===== config.mk =====
export PLATFORM = ihp-sg13g2
export DESIGN_NAME = x_muldiv_ctrl
export DESIGN_NICKNAME = d
export VERILOG_FILES = /design/src/rtl/core_types_pkg.sv /design/src/rtl/muldiv_iter.sv /design/src/rtl/x_muldiv_ctrl.sv
export SDC_FILE = /design/constraint.sdc
export NUM_CORES = 1
export LEC_CHECK = 0
export ABC_AREA = 1
export BUFFER_PORTS_ARGS = -buffer_cell sg13g2_buf_2
export CORE_MARGIN = 25
export CORE_UTILIZATION = 40
export CTS_CLUSTER_SIZE = 5
export DETAILED_ROUTE_END_ITERATION = 10
export PLACE_DENSITY = 0.6
export SLEW_MARGIN = 15
export SYNTH_ARGS = -nofsm -noshare
export SYNTH_HDL_FRONTEND = slang
export SYNTH_SLANG_ARGS = --single-unit

===== constraint.sdc =====
create_clock -name clk -period 5.1 [get_ports clk]
set_input_delay 0.765 -clock clk [delete_from_list [all_inputs] [get_ports clk]]
set_output_delay 0.765 -clock clk [all_outputs]
set_load 0.05 [all_outputs]

===== src/rtl/core_types_pkg.sv =====
// rtl/core_types_pkg.sv - shared execute-stage types for the RV32M sequencer
package core_types_pkg;

  localparam int N_BITS        = 32;
  localparam int MULDIV_CYCLES = N_BITS;

  // funct3 encoding of the M-extension operations
  typedef enum logic [2:0] {
    MD_MUL    = 3'b000,
    MD_MULH   = 3'b001,
    MD_MULHSU = 3'b010,
    MD_MULHU  = 3'b011,
    MD_DIV    = 3'b100,
    MD_DIVU   = 3'b101,
    MD_REM    = 3'b110,
    MD_REMU   = 3'b111
  } muldiv_fn_t;

endpackage


===== src/rtl/muldiv_iter.sv =====
// rtl/muldiv_iter.sv - radix-2 shift-add multiplier / restoring divider datapath
// acc holds {carry, hi, lo}: product accumulator for multiply, {rem, quot} for divide.
module muldiv_iter #(
  parameter int N = core_types_pkg::N_BITS
) (
  input  logic           clk,
  input  logic           rst,
  input  logic           load,
  input  logic           step,
  input  logic           is_div,
  input  logic [N-1:0]   mag1,
  input  logic [N-1:0]   mag2,
  output logic [2*N-1:0] raw
);

  logic [2*N:0] acc_q, acc_d;
  logic [N-1:0] opb_q, opb_d;
  logic [N:0]   sum;
  logic [N:0]   rem_sh;
  logic [N-1:0] diff;

  always_comb begin
    acc_d  = acc_q;
    opb_d  = opb_q;
    sum    = acc_q[2*N:N] + {1'b0, opb_q};
    rem_sh = acc_q[2*N-1:N-1];
    diff   = rem_sh[N-1:0] - opb_q;
    if (load) begin
      acc_d = {{(N+1){1'b0}}, mag1};
      opb_d = mag2;
    end else if (step) begin
      if (is_div) begin
        if (rem_sh >= {1'b0, opb_q}) begin
          acc_d = {1'b0, diff, acc_q[N-2:0], 1'b1};
        end else begin
          acc_d = {1'b0, rem_sh[N-1:0], acc_q[N-2:0], 1'b0};
        end
      end else if (acc_q[0]) begin
        acc_d = {1'b0, sum, acc_q[N-1:1]};
      end else begin
        acc_d = {1'b0, acc_q[2*N:1]};
      end
    end
  end

  always_ff @(posedge clk) begin
    if (rst) begin
      acc_q <= '0;
      opb_q <= '0;
    end else begin
      acc_q <= acc_d;
      opb_q <= opb_d;
    end
  end

  // Post-step value, so the controller can register the result on the last iteration.
  assign raw = acc_d[2*N-1:0];

endmodule


===== src/rtl/x_muldiv_ctrl.sv =====
// rtl/x_muldiv_ctrl.sv - RV32M multiply/divide sequencer beside the execute-stage ALU
// Owns the FSM, iteration counter, sign handling, divide fast paths and result mux.
module x_muldiv_ctrl #(
  parameter int N_BITS = core_types_pkg::N_BITS
) (
  input  logic                        clk,
  input  logic                        rst,
  input  logic                        req_vld,
  input  core_types_pkg::muldiv_fn_t  fn,
  input  logic [N_BITS-1:0]           op1,
  input  logic [N_BITS-1:0]           op2,
  input  logic                        kill,
  output logic                        stall_req,
  output logic [N_BITS-1:0]           result,
  output logic                        result_vld
);

  import core_types_pkg::*;

  localparam int CW = $clog2(N_BITS + 1);
  localparam logic [N_BITS-1:0] MIN_NEG = {1'b1, {(N_BITS-1){1'b0}}};

  typedef enum logic [1:0] {S_IDLE, S_BUSY, S_DONE} muldiv_state_t;

  muldiv_state_t     state_q, state_d;
  logic [CW-1:0]     cnt_q, cnt_d;
  muldiv_fn_t        fn_q, fn_d;
  logic              s1_q, s1_d;
  logic              s2_q, s2_d;
  logic [N_BITS-1:0] result_q, result_d;

  logic                start;
  logic                sgn1, sgn2;
  logic                div_zero, div_ovf;
  logic [N_BITS-1:0]   mag1, mag2;
  logic [N_BITS-1:0]   fast_val, final_val;
  logic [N_BITS-1:0]   quot, rem;
  logic [2*N_BITS-1:0] raw, prod;

  assign start = (state_q == S_IDLE) && req_vld && !kill;

  assign sgn1 = op1[N_BITS-1] && (fn inside {MD_MULH, MD_MULHSU, MD_DIV, MD_REM});
  assign sgn2 = op2[N_BITS-1] && (fn inside {MD_MULH, MD_DIV, MD_REM});
  assign mag1 = sgn1 ? -op1 : op1;
  assign mag2 = sgn2 ? -op2 : op2;

  assign div_zero = fn[2] && (op2 == '0);
  assign div_ovf  = (fn inside {MD_DIV, MD_REM}) && (op1 == MIN_NEG) && (op2 == '1);

  // Divide by zero wins over overflow; both bypass the iterator entirely.
  always_comb begin
    fast_val = '0;
    if (fn inside {MD_DIV, MD_DIVU}) begin
      fast_val = div_zero ? '1 : MIN_NEG;
    end else if (div_zero) begin
      fast_val = op1;
    end
  end

  assign prod = (s1_q ^ s2_q) ? -raw : raw;
  assign quot = (s1_q ^ s2_q) ? -raw[N_BITS-1:0] : raw[N_BITS-1:0];
  assign rem  = s1_q ? -raw[2*N_BITS-1:N_BITS] : raw[2*N_BITS-1:N_BITS];

  always_comb begin
    final_val = '0;
    case (fn_q)
      MD_MUL:                       final_val = prod[N_BITS-1:0];
      MD_MULH, MD_MULHSU, MD_MULHU: final_val = prod[2*N_BITS-1:N_BITS];
      MD_DIV, MD_DIVU:              final_val = quot;
      MD_REM, MD_REMU:              final_val = rem;
      default:                      final_val = '0;
    endcase
  end

  always_comb begin
    state_d  = state_q;
    cnt_d    = cnt_q;
    fn_d     = fn_q;
    s1_d     = s1_q;
    s2_d     = s2_q;
    result_d = result_q;
    case (state_q)
      S_IDLE: begin
        if (start) begin
          fn_d = fn;
          s1_d = sgn1;
          s2_d = sgn2;
          if (div_zero || div_ovf) begin
            state_d  = S_DONE;
            result_d = fast_val;
          end else begin
            state_d = S_BUSY;
            cnt_d   = CW'(MULDIV_CYCLES);
          end
        end
      end
      S_BUSY: begin
        cnt_d = cnt_q - CW'(1);
        if (kill) begin
          state_d = S_IDLE;
          cnt_d   = '0;
        end else if (cnt_q == CW'(1)) begin
          state_d  = S_DONE;
          result_d = final_val;
        end
      end
      S_DONE:  state_d = S_IDLE;
      default: state_d = S_IDLE;
    endcase
  end

  always_ff @(posedge clk) begin
    if (rst) begin
      state_q  <= S_IDLE;
      cnt_q    <= '0;
      fn_q     <= MD_MUL;
      s1_q     <= 1'b0;
      s2_q     <= 1'b0;
      result_q <= '0;
    end else begin
      state_q  <= state_d;
      cnt_q    <= cnt_d;
      fn_q     <= fn_d;
      s1_q     <= s1_d;
      s2_q     <= s2_d;
      result_q <= result_d;
    end
  end

  muldiv_iter #(.N(N_BITS)) u_iter (
    .clk    (clk),
    .rst    (rst),
    .load   (start),
    .step   (state_q == S_BUSY),
    .is_div (fn_q[2]),
    .mag1   (mag1),
    .mag2   (mag2),
    .raw    (raw)
  );

  assign stall_req  = req_vld && !kill && (state_q != S_DONE);
  assign result_vld = (state_q == S_DONE) && !kill;
  assign result     = result_q;

  // The X stage must keep the instruction presented until it completes or is squashed.
  req_held_while_busy: assert property (@(posedge clk) disable iff (rst)
    (state_q == S_BUSY && !kill) |-> req_vld);

endmodule

Yosys cells after proc, flatten, opt, wreduce, memory -nomap -nowiden --
Cells that the tools add are included.
Cells by class: $add $sub $neg 8, order comparisons 1, eq/ne operators 24, mux-type cells 28, bitwise operators 1, reductions and logical operators 28
Operators by type and width (count):
- $mux 64 | 6
- $mux 32 | 10
- $neg 32->32 | 4
- $pmux 32 s4 | 1
- $eq 32x32->1 const B | 2
- $neg 64->64 | 1
- $pmux 32 s2 | 1
- $add 33x32->33 | 1
- $ge 33x32->1 | 1
- $logic_not 32->1 | 1
- $sub 32x32->32 | 1
- $mux 31 | 1
- $eq 3x3->1 const B | 7
- $mux 6 | 3
- $pmux 6 s2 | 1
- $logic_and 1x1->1 | 10
- $ne 2x2->1 const B | 5
- $eq 3x2->1 const B | 3
- $mux 2 | 4
- $eq 3x1->1 const B | 2
- $eq 6x1->1 const B | 1
- $reduce_bool 2->1 | 3
- $reduce_or 2->1 | 3
- $sub 6x1->6 const B | 1
- other kinds (16) | 17
Storage, ports and cells: register bits after elaboration 142, input bits 71, output and inout bits 34, word-level logic and storage cells 99

Depth between registers and ports, before layout --
Gate-level depths: netlist (run 1).
depth in word-level cells 11, depth in mapped cells 55, depth with buffers taken out 55

Modules after synthesis --
From an unflattened synthesis (run 1), not the netlist that was laid out.
Second synthesis, totals: cell total of the unflattened synthesis 2517, area total of the unflattened synthesis 28429.5 um2
Modules (own cells, without submodules):
- muldiv_iter | times used 1, cells each 1362, area an instance 15752.6 um2, sequential area each 4702.9 um2
- x_muldiv_ctrl | times used 1, cells each 1155, area an instance 12676.9 um2, sequential area each 2204.5 um2

Worst setup path after synthesis (run 1) --
No wires, ideal clock.
kind input -> register, start point input port op1[0], end point register result_q[26] (netlist: result[26]), library setup time 0.127 ns, arrival 4.054 ns, data required time 4.973 ns, slack 0.920 ns, cell stages on the path 53, buffers on the path 0, path through nor2_2 > nand3_1 > nor2_2 > inv_2 > nor2_2 > inv_2 > nor2_2 > nand3_1 > nor2_2 > inv_2 > nor2_2 > inv_2 > nor2_2 > nand2_2 > nor2_2 > inv_2 > nor2_2 > inv_2 > [17 not listed] > nand3_1 > nor2_2 > nand2_2 > nand2_2 > a21oi_2 > o21ai_1 > nand2_2 > nor2_2 > nand4_1 > o21ai_1 > nand2_2 > nor3_2 > nand2_2 > xnor2_1 > nand2_1 > nand2_2 > nand2_2 > a21oi_1
On the way: cells in the longest elaborated chain, start to end 9, elaborated cells on any way between the ends 17, classes of those cells add/sub: 3; eq/ne: 2; mux: 8; reduce/logical: 4
RTL lines:
- start, declared | RTL line x_muldiv_ctrl.sv:10 | input logic [N_BITS-1:0] op1,
- $neg 32->32 | RTL line x_muldiv_ctrl.sv:44 | assign mag1 = sgn1 ? -op1 : op1;
- $mux 32 | RTL line x_muldiv_ctrl.sv:44
- $mux 64 | RTL line muldiv_iter.sv:28 | if (load) begin
- $neg 64->64 or $neg 32->32 (tied branches) | RTL line x_muldiv_ctrl.sv:60, x_muldiv_ctrl.sv:61
- $mux 64 or $mux 32 (tied branches) | RTL line x_muldiv_ctrl.sv:60, x_muldiv_ctrl.sv:61
- $pmux 32 s4 | RTL line x_muldiv_ctrl.sv:66 | case (fn_q)
- $mux 32 | RTL line x_muldiv_ctrl.sv:102 | end else if (cnt_q == CW'(1)) begin
- $mux 32 | RTL line x_muldiv_ctrl.sv:99 | if (kill) begin
- $pmux 32 s2 | RTL line x_muldiv_ctrl.sv:82 | case (state_q)
- end signal, assigned | RTL line x_muldiv_ctrl.sv:126 | result_q <= result_d;
- end, declared | RTL line x_muldiv_ctrl.sv:30 | logic [N_BITS-1:0] result_q, result_d;
Several ways; a longest one is shown, not always the timed one. The select of a mux whose other input is x is not followed. A chain may end at the register's enable or synchronous reset.

Worst setup path after layout (run 1) --
start point register u_iter.acc_q[31], end point register result_q[14] (netlist: result[14])
On the way: cells in the longest elaborated chain, start to end 11, elaborated cells on any way between the ends 17, classes of those cells add/sub: 4; order compare: 1; mux: 12
RTL lines:
- start, declared | RTL line muldiv_iter.sv:16 | logic [2*N:0] acc_q, acc_d;
- start signal, assigned | RTL line muldiv_iter.sv:48 | acc_q <= '0;
- start signal, assigned | RTL line muldiv_iter.sv:51 | acc_q <= acc_d;
- $sub 32x32->32 or $ge 33x32->1 (tied branches) | RTL line muldiv_iter.sv:27, muldiv_iter.sv:33
- $mux 64 | RTL line muldiv_iter.sv:33 | if (rem_sh >= {1'b0, opb_q}) begin
- $mux 64 | RTL line muldiv_iter.sv:32 | if (is_div) begin
- $mux 64 (*) | RTL line muldiv_iter.sv:31 | end else if (step) begin
- $mux 64 (*) | RTL line muldiv_iter.sv:28
- $neg 64->64, or another cell as far along | RTL line x_muldiv_ctrl.sv:60 | assign prod = (s1_q ^ s2_q) ? -raw : raw;
- $mux 64, or another cell as far along | RTL line x_muldiv_ctrl.sv:60
- $pmux 32 s4 (*) | RTL line x_muldiv_ctrl.sv:66
- $mux 32 (*) | RTL line x_muldiv_ctrl.sv:102
- $mux 32 (*) | RTL line x_muldiv_ctrl.sv:99
- $pmux 32 s2 (*) | RTL line x_muldiv_ctrl.sv:82
Every way passes the cells marked *; elsewhere a longest branch is shown, timed or not. The select of a mux whose other input is x is not followed.

==> results of run 1 <==
[through the flow]
stage | setup WS (ns) | instance area [µm²] | util | setup TNS (ns)
floorplan | 0.920 | 28400 | - | 0
global placement | 0.268 | 29000 | 0.432 | 0
detailed placement | 0.197 | 29000 | 0.432 | 0
CTS | 0.290 | 30600 | 0.455 | 0
global route | -0.0112 | 30800 | 0.458 | -0.0112
finish | 0.421 | 30800 | 0.458 | 0
[routing by layer]
layer	routed length (µm)	part of all wire
Metal4	3780	0.051
Metal2	37600	0.50
Metal3	33500	0.45
Metal5	10	0.00013
[what timing repair did]
item / CTS / global route
setup endpoints to repair: 0 / 27
setup buffers: 0 / 15
hold endpoints to repair: 0 / 0
gates resized for setup: 0 / 14
[final timing paths]
kind / from / endpoint / slack, ns / depth (start not counted)
setup reg to reg: u_iter.acc_q[31] / result[14] / 0.42 / 48
setup / recovery: u_iter.acc_q[31] / result[14] / 0.42 / 48
hold / removal: result[7] / result[7] / 0.31 / 2
hold reg to reg: result[7] / result[7] / 0.31 / 2
[flip-flops by register name (all words and copies together) (netlist names)]
signal	cells
state_q	2
result	32
s1_q	1
u_iter.opb_q	32
u_iter.acc_q	64
s2_q	1
fn_q	3
cnt_q	6
[kinds of logic after synthesis]
family	synth area share
buffers and inverters	0.119
AO/OA/AOI/OAI	0.190
flip-flops	0.252
AND/OR/NAND/NOR	0.386
other	0.000265
XOR/XNOR	0.0529
[cell type report]
class | instances | area [µm²]
Clock buffer | 49 | 1500
Clock inverter | 13 | 70.8
Fill cell | 4445 | 36400
Inverter | 284 | 1610
Multi-Input combinational cell | 1927 | 17300
Sequential cell | 141 | 6910
Tie cell | 141 | 1020
Timing Repair Buffer | 294 | 2370
[power groups by stage]
| stage | registers (mW) | clock network (mW) | logic, mW |
|---|---|---|---|
| finish | 1.72 | 1.38 | 1.80 |
| global route | 1.73 | 1.45 | 1.98 |
| CTS | 1.72 | 1.39 | 1.73 |
| detailed placement | 1.73 | 0 | 1.72 |
| global placement | 1.73 | 0 | 1.71 |
| floorplan | 1.68 | 0 | 1.30 |
[worst max-delay path: cells and delay by family (launching register included)]
kind | cells | cell delay [ns]
DFF | 1 | 0.22
buffers and inverters | 3 | 0.34
AOI/OAI and AO/OA | 3 | 0.31
xor gates and xnor gates | 1 | 0.13
and+or+nand+nor | 41 | 3.56
[cells in the final DEF (no fill, tap or decap), types with 24 or more instances in the layout]
cell type	netlist	layout
nand3b_1	24	24
a21oi_1	350	349
tiehi	1	141
dfrbpq_1	141	141
nor2b_1	37	36
nor2_2	28	30
buf_8	4	34
nor2_1	227	225
xnor2_1	73	73
buf_1	165	180
nand2_1	526	522
a21o_1	25	25
nand3_1	228	228
inv_1	261	273
nand2b_1	64	64
nor3_1	33	32
o21ai_1	151	151
nand2_2	42	46
xor2_1	27	27
buf_2	23	110
nand4_1	31	31
==> flow_summary.json, run 1 <==
{
  "power_mw": 4.89,
  "drc_errors": 0,
  "hp-class": "flop to flop",
  "tightestPinTransition_ns": 0.465,
  "well_tap_count": 0,
  "yosys_most_used_dff": "dfrbpq_1",
  "finalClockSkew_ns": 0.00870,
  "initial_core_util": 0.408,
  "fin_cells": 2849,
  "fmax_mhz": 214,
  "drtAntennaViolNets": 0,
  "placed_cells": 2772,
  "crit_required_ns": 5.35,
  "synthDistinctLibCells": 34,
  "cts-root-buf": "buf_8",
  "top_usage_layer": "Metal2",
  "antennaDiodeCount": 0,
  "internal_power_mw": 3.19,
  "yosysMostFrequentCell": "nand2_1",
  "synth_top_area_frac": 0.252,
  "grt_antenna_before_repair": 0,
  "rows": 68,
  "path_clk_slew_ns": 0.03,
  "areaGrowthSynthToFinish_pct": 12.2,
  "drtPass1Iterations": 5,
  "swShare": 0.348,
  "holdWs_ns": 0.308,
  "io_pins": 105,
  "synth.top_cells.by_count": "526 x nand2_1, 350 x a21oi_1, 261 x inv_1",
  "gp_congestion": 0.536,
  "cts_made_buffers": 49,
  "setup_violations": 0,
  "leakagePower_nw": 2340,
  "gr-total-overflow": 0,
  "share_seq_of_total_power": 0.352,
  "power.switching_mw": 1.70,
  "cp.arrival_ns": 4.93,
  "metal3_usage": 0.161,
  "grt_max_degree": 17,
  "synth_top_area_cell": "dfrbpq_1",
  "grt_first_pass_wirelength_um": 113000,
  "outcome": "finished with violations",
  "maxCapViolations": 0,
  "wl_um": 74900,
  "detailed_place_hpwl_um": 62700,
  "cp_max_fo": 7,
  "layout_worst_path_cycle_share": 0.917,
  "drv_fanout": 1,
  "synthesis.area_um2": 27400,
  "synth_seq_area_share": 0.252,
  "cpMostUsedCell": "nand2_2",
  "dieArea_um2": 97200,
  "drive_gt1_frac": 0.100,
  "vias_per_cell": 6.07,
  "via_count": 17300,
  "syn_inst": 2556,
  "syn-mean-instance-area_um2": 10.7,
  "rsz0062_at_grt": "true",
  "ys_ff_latch": 141,
  "htree_levels": 5,
  "ir_worst_vdd_v": 0.00762,
  "wl_per_cell_um": 26.3,
  "grt_pass1_vias": 16800,
  "startpoint_type": "flop",
  "gr-usage-metal2": 0.239,
  "core_um2": 67100,
  "slowest_stage": "dfrbpq_1",
  "pwr-share-clk": 0.281,
  "insertion_delay_ns": 0.39,
  "final_max_slew_viol_count": 0,
  "use_metal4": 0.00231,
  "drtIter0Drc": 1165,
  "violations": "fanout limit",
  "fp.dieH_um": 312,
  "die_w_um": 312,
  "period_needed_ns": 4.68,
  "cts_hold_buf": 0,
  "clkSinkCount": 141,
  "pwr-share-comb": 0.367,
  "slew_headroom": 0.815,
  "yosysWarnings": 1,
  "cts_buffer_depth": 3,
  "path_class": "flop to flop",
  "grt_usage": 0.0986,
  "endpoint_kind": "flop",
  "power.density_nw_per_um2": 159,
  "port_buffers": 104,
  "finalHoldViolCount": 0,
  "nets": 2909,
  "cpPeakStageDelay_ns": 0.22,
  "cts_tree": "built",
  "synthTopCellsByArea": "dfrbpq_1 25%, nand2_1 14%, a21oi_1 12%"
}
No activity file was read; power rests on OpenSTA's default activity.
==> inputs of run 2 (changes only) <==
--- a/config.mk
+++ b/config.mk
@@ -5,10 +5,12 @@
 export SDC_FILE = /design/constraint.sdc
 export NUM_CORES = 1
 export LEC_CHECK = 0
-export ABC_AREA = 1
+export ABC_AREA = 0
 export BUFFER_PORTS_ARGS = -buffer_cell sg13g2_buf_2
+export CORE_ASPECT_RATIO = 2
 export CORE_MARGIN = 25
 export CORE_UTILIZATION = 40
+export CTS_CLUSTER_DIAMETER = 50
 export CTS_CLUSTER_SIZE = 5
 export DETAILED_ROUTE_END_ITERATION = 10
 export PLACE_DENSITY = 0.6
==> run 2 against run 1 <==
The flow still finishes with violations (fanout limit). First-iteration DRC count up 52%. Non-clock buffer count up 58. Flip-flop and latch count unchanged. Routed wire length up 27%. Clock power up 40%. Critical path type is now input pin to flop.
==> flow_summary.json, run 2 <==
{
  "synth_top_area_cell": "dfrbpq_1",
  "fp.dieH_um": 460,
  "synth_seq_area_share": 0.206,
  "synth_top_area_frac": 0.206,
  "startpoint_type": "input pin",
  "hp-class": "flop to flop",
  "critical-path-top-delay-family": "simple AND/OR/NAND/NOR gates",
  "yosysMostFrequentCell": "nor2_1",
  "crit_required_ns": 5.27,
  "drv_fanout": 1,
  "yosysWarnings": 1,
  "fmax_mhz": 229,
  "finalHoldViolCount": 0,
  "cts_tree": "built",
  "finish.utilization": 0.428,
  "grt_first_pass_wirelength_um": 142000,
  "path_clk_slew_ns": 0.02,
  "setup_tns_ns": 0,
  "period_needed_ns": 4.37,
  "synthTopCellsByArea": "dfrbpq_1 21%, nor2_1 7.4%, o21ai_1 7.1%",
  "final_cell_mix": "342 x nor2_1, 270 x nand2_1, 263 x o21ai_1",
  "drtAntennaViolNets": 0,
  "grt_antenna_before_repair": 0,
  "power_mw": 4.61,
  "areaGrowthSynthToFinish_pct": 6.10,
  "syn_inst": 2875,
  "rsz0062_at_grt": "false",
  "cts_setup_buffers": 0,
  "cp.arrival_ns": 4.55,
  "drive_gt1_frac": 0.0681,
  "drtPass1Iterations": 5,
  "final_cell_area_um2": 35600,
  "antennaDiodeCount": 0,
  "syn-mean-instance-area_um2": 11.7,
  "synthesis.area_um2": 33600,
  "initial_core_util": 0.403,
  "multi_input_area_um2": 22200,
  "leakagePower_nw": 3100,
  "port_buffers": 104,
  "wl_per_cell_um": 31.6,
  "synthDistinctLibCells": 38,
  "dieArea_um2": 117000,
  "detailed_place_hpwl_um": 78100,
  "final_max_slew_viol_count": 0,
  "path_buf_inv": 2,
  "slowest_stage": "nand4_1",
  "grt_pass1_vias": 20000,
  "slew_headroom": 0.712,
  "cts.repair.resized": 0,
  "io_pins": 105,
  "insertion_delay_ns": 0.31,
  "cp_max_fo": 8,
  "drc_errors": 0,
  "synth.top_cells.by_count": "342 x nor2_1, 270 x nand2_1, 263 x o21ai_1",
  "htree_levels": 5,
  "finalClockSkew_ns": 0.0239,
  "cts_made_buffers": 49,
  "cts_buffer_depth": 3,
  "cts-root-buf": "buf_16",
  "ir_worst_vdd_v": 0.0136,
  "violations": "fanout limit",
  "final_common_cell": "nor2_1",
  "drtIter0Drc": 1774,
  "fill_cells": 5449,
  "ys_ff_latch": 141,
  "power.density_nw_per_um2": 130,
  "outcome": "finished with violations",
  "grt_max_degree": 17,
  "tightestPinTransition_ns": 0.723,
  "cts_hold_buf": 0,
  "die_w_um": 255,
  "core_um2": 83300,
  "cpPeakStageDelay_ns": 0.54,
  "gr-total-overflow": 0,
  "yosys_most_used_dff": "dfrbpq_1",
  "placed_area_um2": 33300,
  "register_area_um2": 6910,
  "largest_reg_flops": 64,
  "vias_per_cell": 6.84,
  "via_count": 20600,
  "cp_cell_sequence": "buf_2 > nor4_2 > nand4_1 > buf_1 > nor4_2 > nand3_1 > and2_1 > a221oi_1 > and2_1 > nor2b_1 > nand3_1 > o21ai_1 > a21oi_1 > nand2b_1 > o21ai_1 > a21oi_1 > a22oi_1 > nor2_1",
  "clkSinkCount": 141,
  "top_register": "u_iter.acc_q",
  "wl_um": 95200,
  "well_tap_count": 0,
  "rows": 108,
  "nets": 3069,
  "grt_usage": 0.106,
  "maxCapViolations": 0,
  "endpoint_kind": "flop",
  "layout_worst_path_cycle_share": 0.858,
  "setup_violations": 0,
  "gp_congestion": 0.539,
  "path_class": "input pin to flop"
}
[run 2: cell types whose count changed after synthesis, sizes merged, moves of 88 or more]
cell   before  now
nand2     568  271
buf       203  420
inv       284   84
nor2      255  343
o21ai     151  263
nand3     228  111
a21oi     355  217
and2        8   99
[run 2: final timing paths]
kind / start / to / slack [ns] / depth (start not counted)
worst min-delay path: result[24] / result[24] / 0.28 / 2
worst min register to register: result[24] / result[24] / 0.28 / 2
worst max-delay path: op1[0] / result[3] / 0.73 / 18
worst max register to register: u_iter.acc_q[33] / result[29] / 0.78 / 17
[run 2: cell families after synthesis]
logic type      after synthesis  share of synthesized area
simple gates               1380                      0.374
flops                       141                      0.206
xor+xnor                    161                     0.0696
compound gates              650                      0.197
buf+inv                     504                      0.133
mux                          38                     0.0205
other cells                   1                   0.000216
[run 2: cell type report]
| class | count | share of cell area |
|---|---|---|
| multi-input combinational | 2229 | 0.623 |
| tie | 141 | 0.0287 |
| inverter | 84 | 0.0128 |
| clock buffer | 49 | 0.0624 |
| clock inverter | 13 | 0.00199 |
| timing repair buffer | 352 | 0.0771 |
| sequential | 141 | 0.194 |
[run 2: through the flow]
step,worst slack (ns),hold slack [ns],cells
finish,0.727,0.279,3009
global route,0.480,0.301,3009
CTS,0.815,0.285,3009
detailed placement,0.557,0.278,2947
global placement,0.696,0.275,2947
floorplan,1.66,0.290,3015
[run 2: where the power goes]
part / internal [mW] / switching [mW]
registers: 1.57 / 0.0425
logic: 0.364 / 0.709
clock network: 1.40 / 0.532
total: 3.33 / 1.28
[run 2: worst reg2reg max path: stages (launching register included)]
cell and delay, ns:
dfrbpq_1 0.22, buf_1 0.16, nor2_2 0.11, o21ai_1 0.12
a221oi_1 0.59, a21oi_1 0.37, a221oi_1 0.31, or3_1 0.17
nand3_1 0.13, xor2_1 0.11, a221oi_1 0.31, a221oi_1 0.45
and3_1 0.30, nand4_1 0.31, o21ai_1 0.18, a21oi_1 0.10
mux2_1 0.17, a22oi_1 0.08
[run 2: routing by layer]
layer / wire (µm) / vias up / GRT usage
Metal3: 43900 / 853 / 0.174
Metal5: 132 / - / 0
Metal1: - / 10000 / -
Metal2: 44500 / 9682 / 0.250
Metal4: 6560 / 19 / 0.00651
==> inputs of run 3 (changes only) <==
--- a/config.mk
+++ b/config.mk
@@ -7,14 +7,15 @@
 export LEC_CHECK = 0
 export ABC_AREA = 0
 export BUFFER_PORTS_ARGS = -buffer_cell sg13g2_buf_2
+export CAP_MARGIN = 10
 export CORE_ASPECT_RATIO = 2
 export CORE_MARGIN = 25
 export CORE_UTILIZATION = 40
 export CTS_CLUSTER_DIAMETER = 50
 export CTS_CLUSTER_SIZE = 5
 export DETAILED_ROUTE_END_ITERATION = 10
+export MAX_ROUTING_LAYER = Metal4
 export PLACE_DENSITY = 0.6
-export SLEW_MARGIN = 15
 export SYNTH_ARGS = -nofsm -noshare
 export SYNTH_HDL_FRONTEND = slang
 export SYNTH_SLANG_ARGS = --single-unit
==> run 3 against run 2 <==
The run still ends with fanout limit unresolved. Die area unchanged. Clock skew is 0.0021 ns higher. Routed wire length about the same. Highest routed layer is now Metal4. Flip-flop and latch count unchanged. Critical path type unchanged. Combinational power hardly changed. Cell count unchanged.
==> flow_summary.json, run 3 (same netlist as run 2, synthesis figures left out) <==
{
  "fill_cells": 5449,
  "cts_setup_buffers": 0,
  "die_w_um": 255,
  "metal4_length_um": 6500,
  "clkSinkCount": 141,
  "port_buffers": 104,
  "layout_worst_path_cycle_share": 0.856,
  "startpoint_type": "input pin",
  "grt_max_degree": 17,
  "holdWs_ns": 0.278,
  "cts_made_buffers": 49,
  "core_um2": 83300,
  "wl_metal3_um": 44100,
  "multi_input_area_um2": 22200,
  "rsz0062_at_grt": "false",
  "areaGrowthSynthToFinish_pct": 6.10,
  "setup_tns_ns": 0,
  "drtAntennaViolNets": 0,
  "antennaDiodeCount": 0,
  "cts_hold_buf": 0,
  "well_tap_count": 0,
  "gr-total-overflow": 0,
  "wl_per_cell_um": 31.6,
  "final_common_cell": "nor2_1",
  "crit_required_ns": 5.28,
  "grt_antenna_before_repair": 0,
  "slew_headroom": 0.695,
  "drc_errors": 0,
  "placed_area_um2": 33300,
  "outcome": "finished with violations",
  "io_pins": 105,
  "endpoint_kind": "flop",
  "detailed_place_hpwl_um": 78100,
  "tightestPinTransition_ns": 0.765,
  "period_needed_ns": 4.36,
  "top_register": "u_iter.acc_q",
  "grt_first_pass_wirelength_um": 142000,
  "grt_pass1_vias": 20100,
  "drv_fanout": 1,
  "final_max_slew_viol_count": 0,
  "ir_worst_vdd_v": 0.0135,
  "path_clk_slew_ns": 0.02,
  "cts-root-buf": "buf_16",
  "drive_gt1_frac": 0.0681,
  "cts_tree": "built",
  "cp.arrival_ns": 4.54,
  "fmax_mhz": 229,
  "gp_congestion": 0.672,
  "power.density_nw_per_um2": 129,
  "via_count": 20500,
  "rows": 108,
  "largest_reg_flops": 64,
  "vias_per_cell": 6.82,
  "nets": 3069,
  "cp_max_fo": 8,
  "final_cell_mix": "342 x nor2_1, 270 x nand2_1, 263 x o21ai_1",
  "grt_usage": 0.146,
  "finalHoldViolCount": 0,
  "hp-class": "flop to flop",
  "power_mw": 4.61,
  "insertion_delay_ns": 0.31,
  "leakagePower_nw": 3100,
  "maxCapViolations": 0,
  "drtPass1Iterations": 5,
  "wirelength_metal2_um": 44500,
  "violations": "fanout limit",
  "register_area_um2": 6910,
  "cts.repair.resized": 0,
  "final_cell_area_um2": 35600,
  "finalClockSkew_ns": 0.0261,
  "htree_levels": 5,
  "wl_um": 95100,
  "cts_buffer_depth": 3,
  "path_class": "input pin to flop",
  "dieArea_um2": 117000,
  "fp.dieH_um": 460,
  "drtIter0Drc": 1761,
  "setup_violations": 0,
  "initial_core_util": 0.403
}
==> run 3: through the flow <==
step | instances | util | setup slack (ns)
3_5_place_dp | 2947 | 0.400 | 0.557
6_report | 3009 | 0.428 | 0.736
3_3_place_gp | 2947 | 0.400 | 0.696
2_1_floorplan | 3015 | - | 1.66
5_1_grt | 3009 | 0.428 | 0.479
4_1_cts | 3009 | 0.428 | 0.815
==> run 3: cell type report <==
type,count,area share
clock buffer,49,0.0624
clock inverter,13,0.00199
tie,141,0.0287
timing repair buffer,352,0.0771
inverter,84,0.0128
sequential,141,0.194
multi-input combinational,2229,0.623
==> run 3: critical path: stages <==
cell and delay, ns:
buf_2 0.10, nor4_2 0.20, nand4_1 0.52, buf_1 0.24, nor4_2 0.28, nand3_1 0.39
and2_1 0.15, a221oi_1 0.22, and2_1 0.15, nor2b_1 0.15, nand3_1 0.32, o21ai_1 0.53
a21oi_1 0.16, nand2b_1 0.07, o21ai_1 0.07, a21oi_1 0.09, a22oi_1 0.06, nor2_1 0.06
==> run 3: final timing paths <==
check / start / to / slack (ns) / cells past startpoint
max: op1[0] / result[3] / 0.74 / 18
min: result[24] / result[24] / 0.28 / 2
max reg2reg: u_iter.acc_q[49] / result[29] / 0.76 / 20
min reg2reg: result[24] / result[24] / 0.28 / 2
==> run 3: metal layers <==
layer   GRT usage  part of all wire
Metal2      0.249              0.47
Metal3      0.174              0.46
Metal4    0.00740             0.068
Metal5          -                 0
==> run 3: power breakdown <==
| part | switching [mW] | internal (mW) |
|---|---|---|
| registers | 0.0428 | 1.57 |
| logic | 0.709 | 0.364 |
| clock network | 0.530 | 1.40 |
| total | 1.28 | 3.33 |
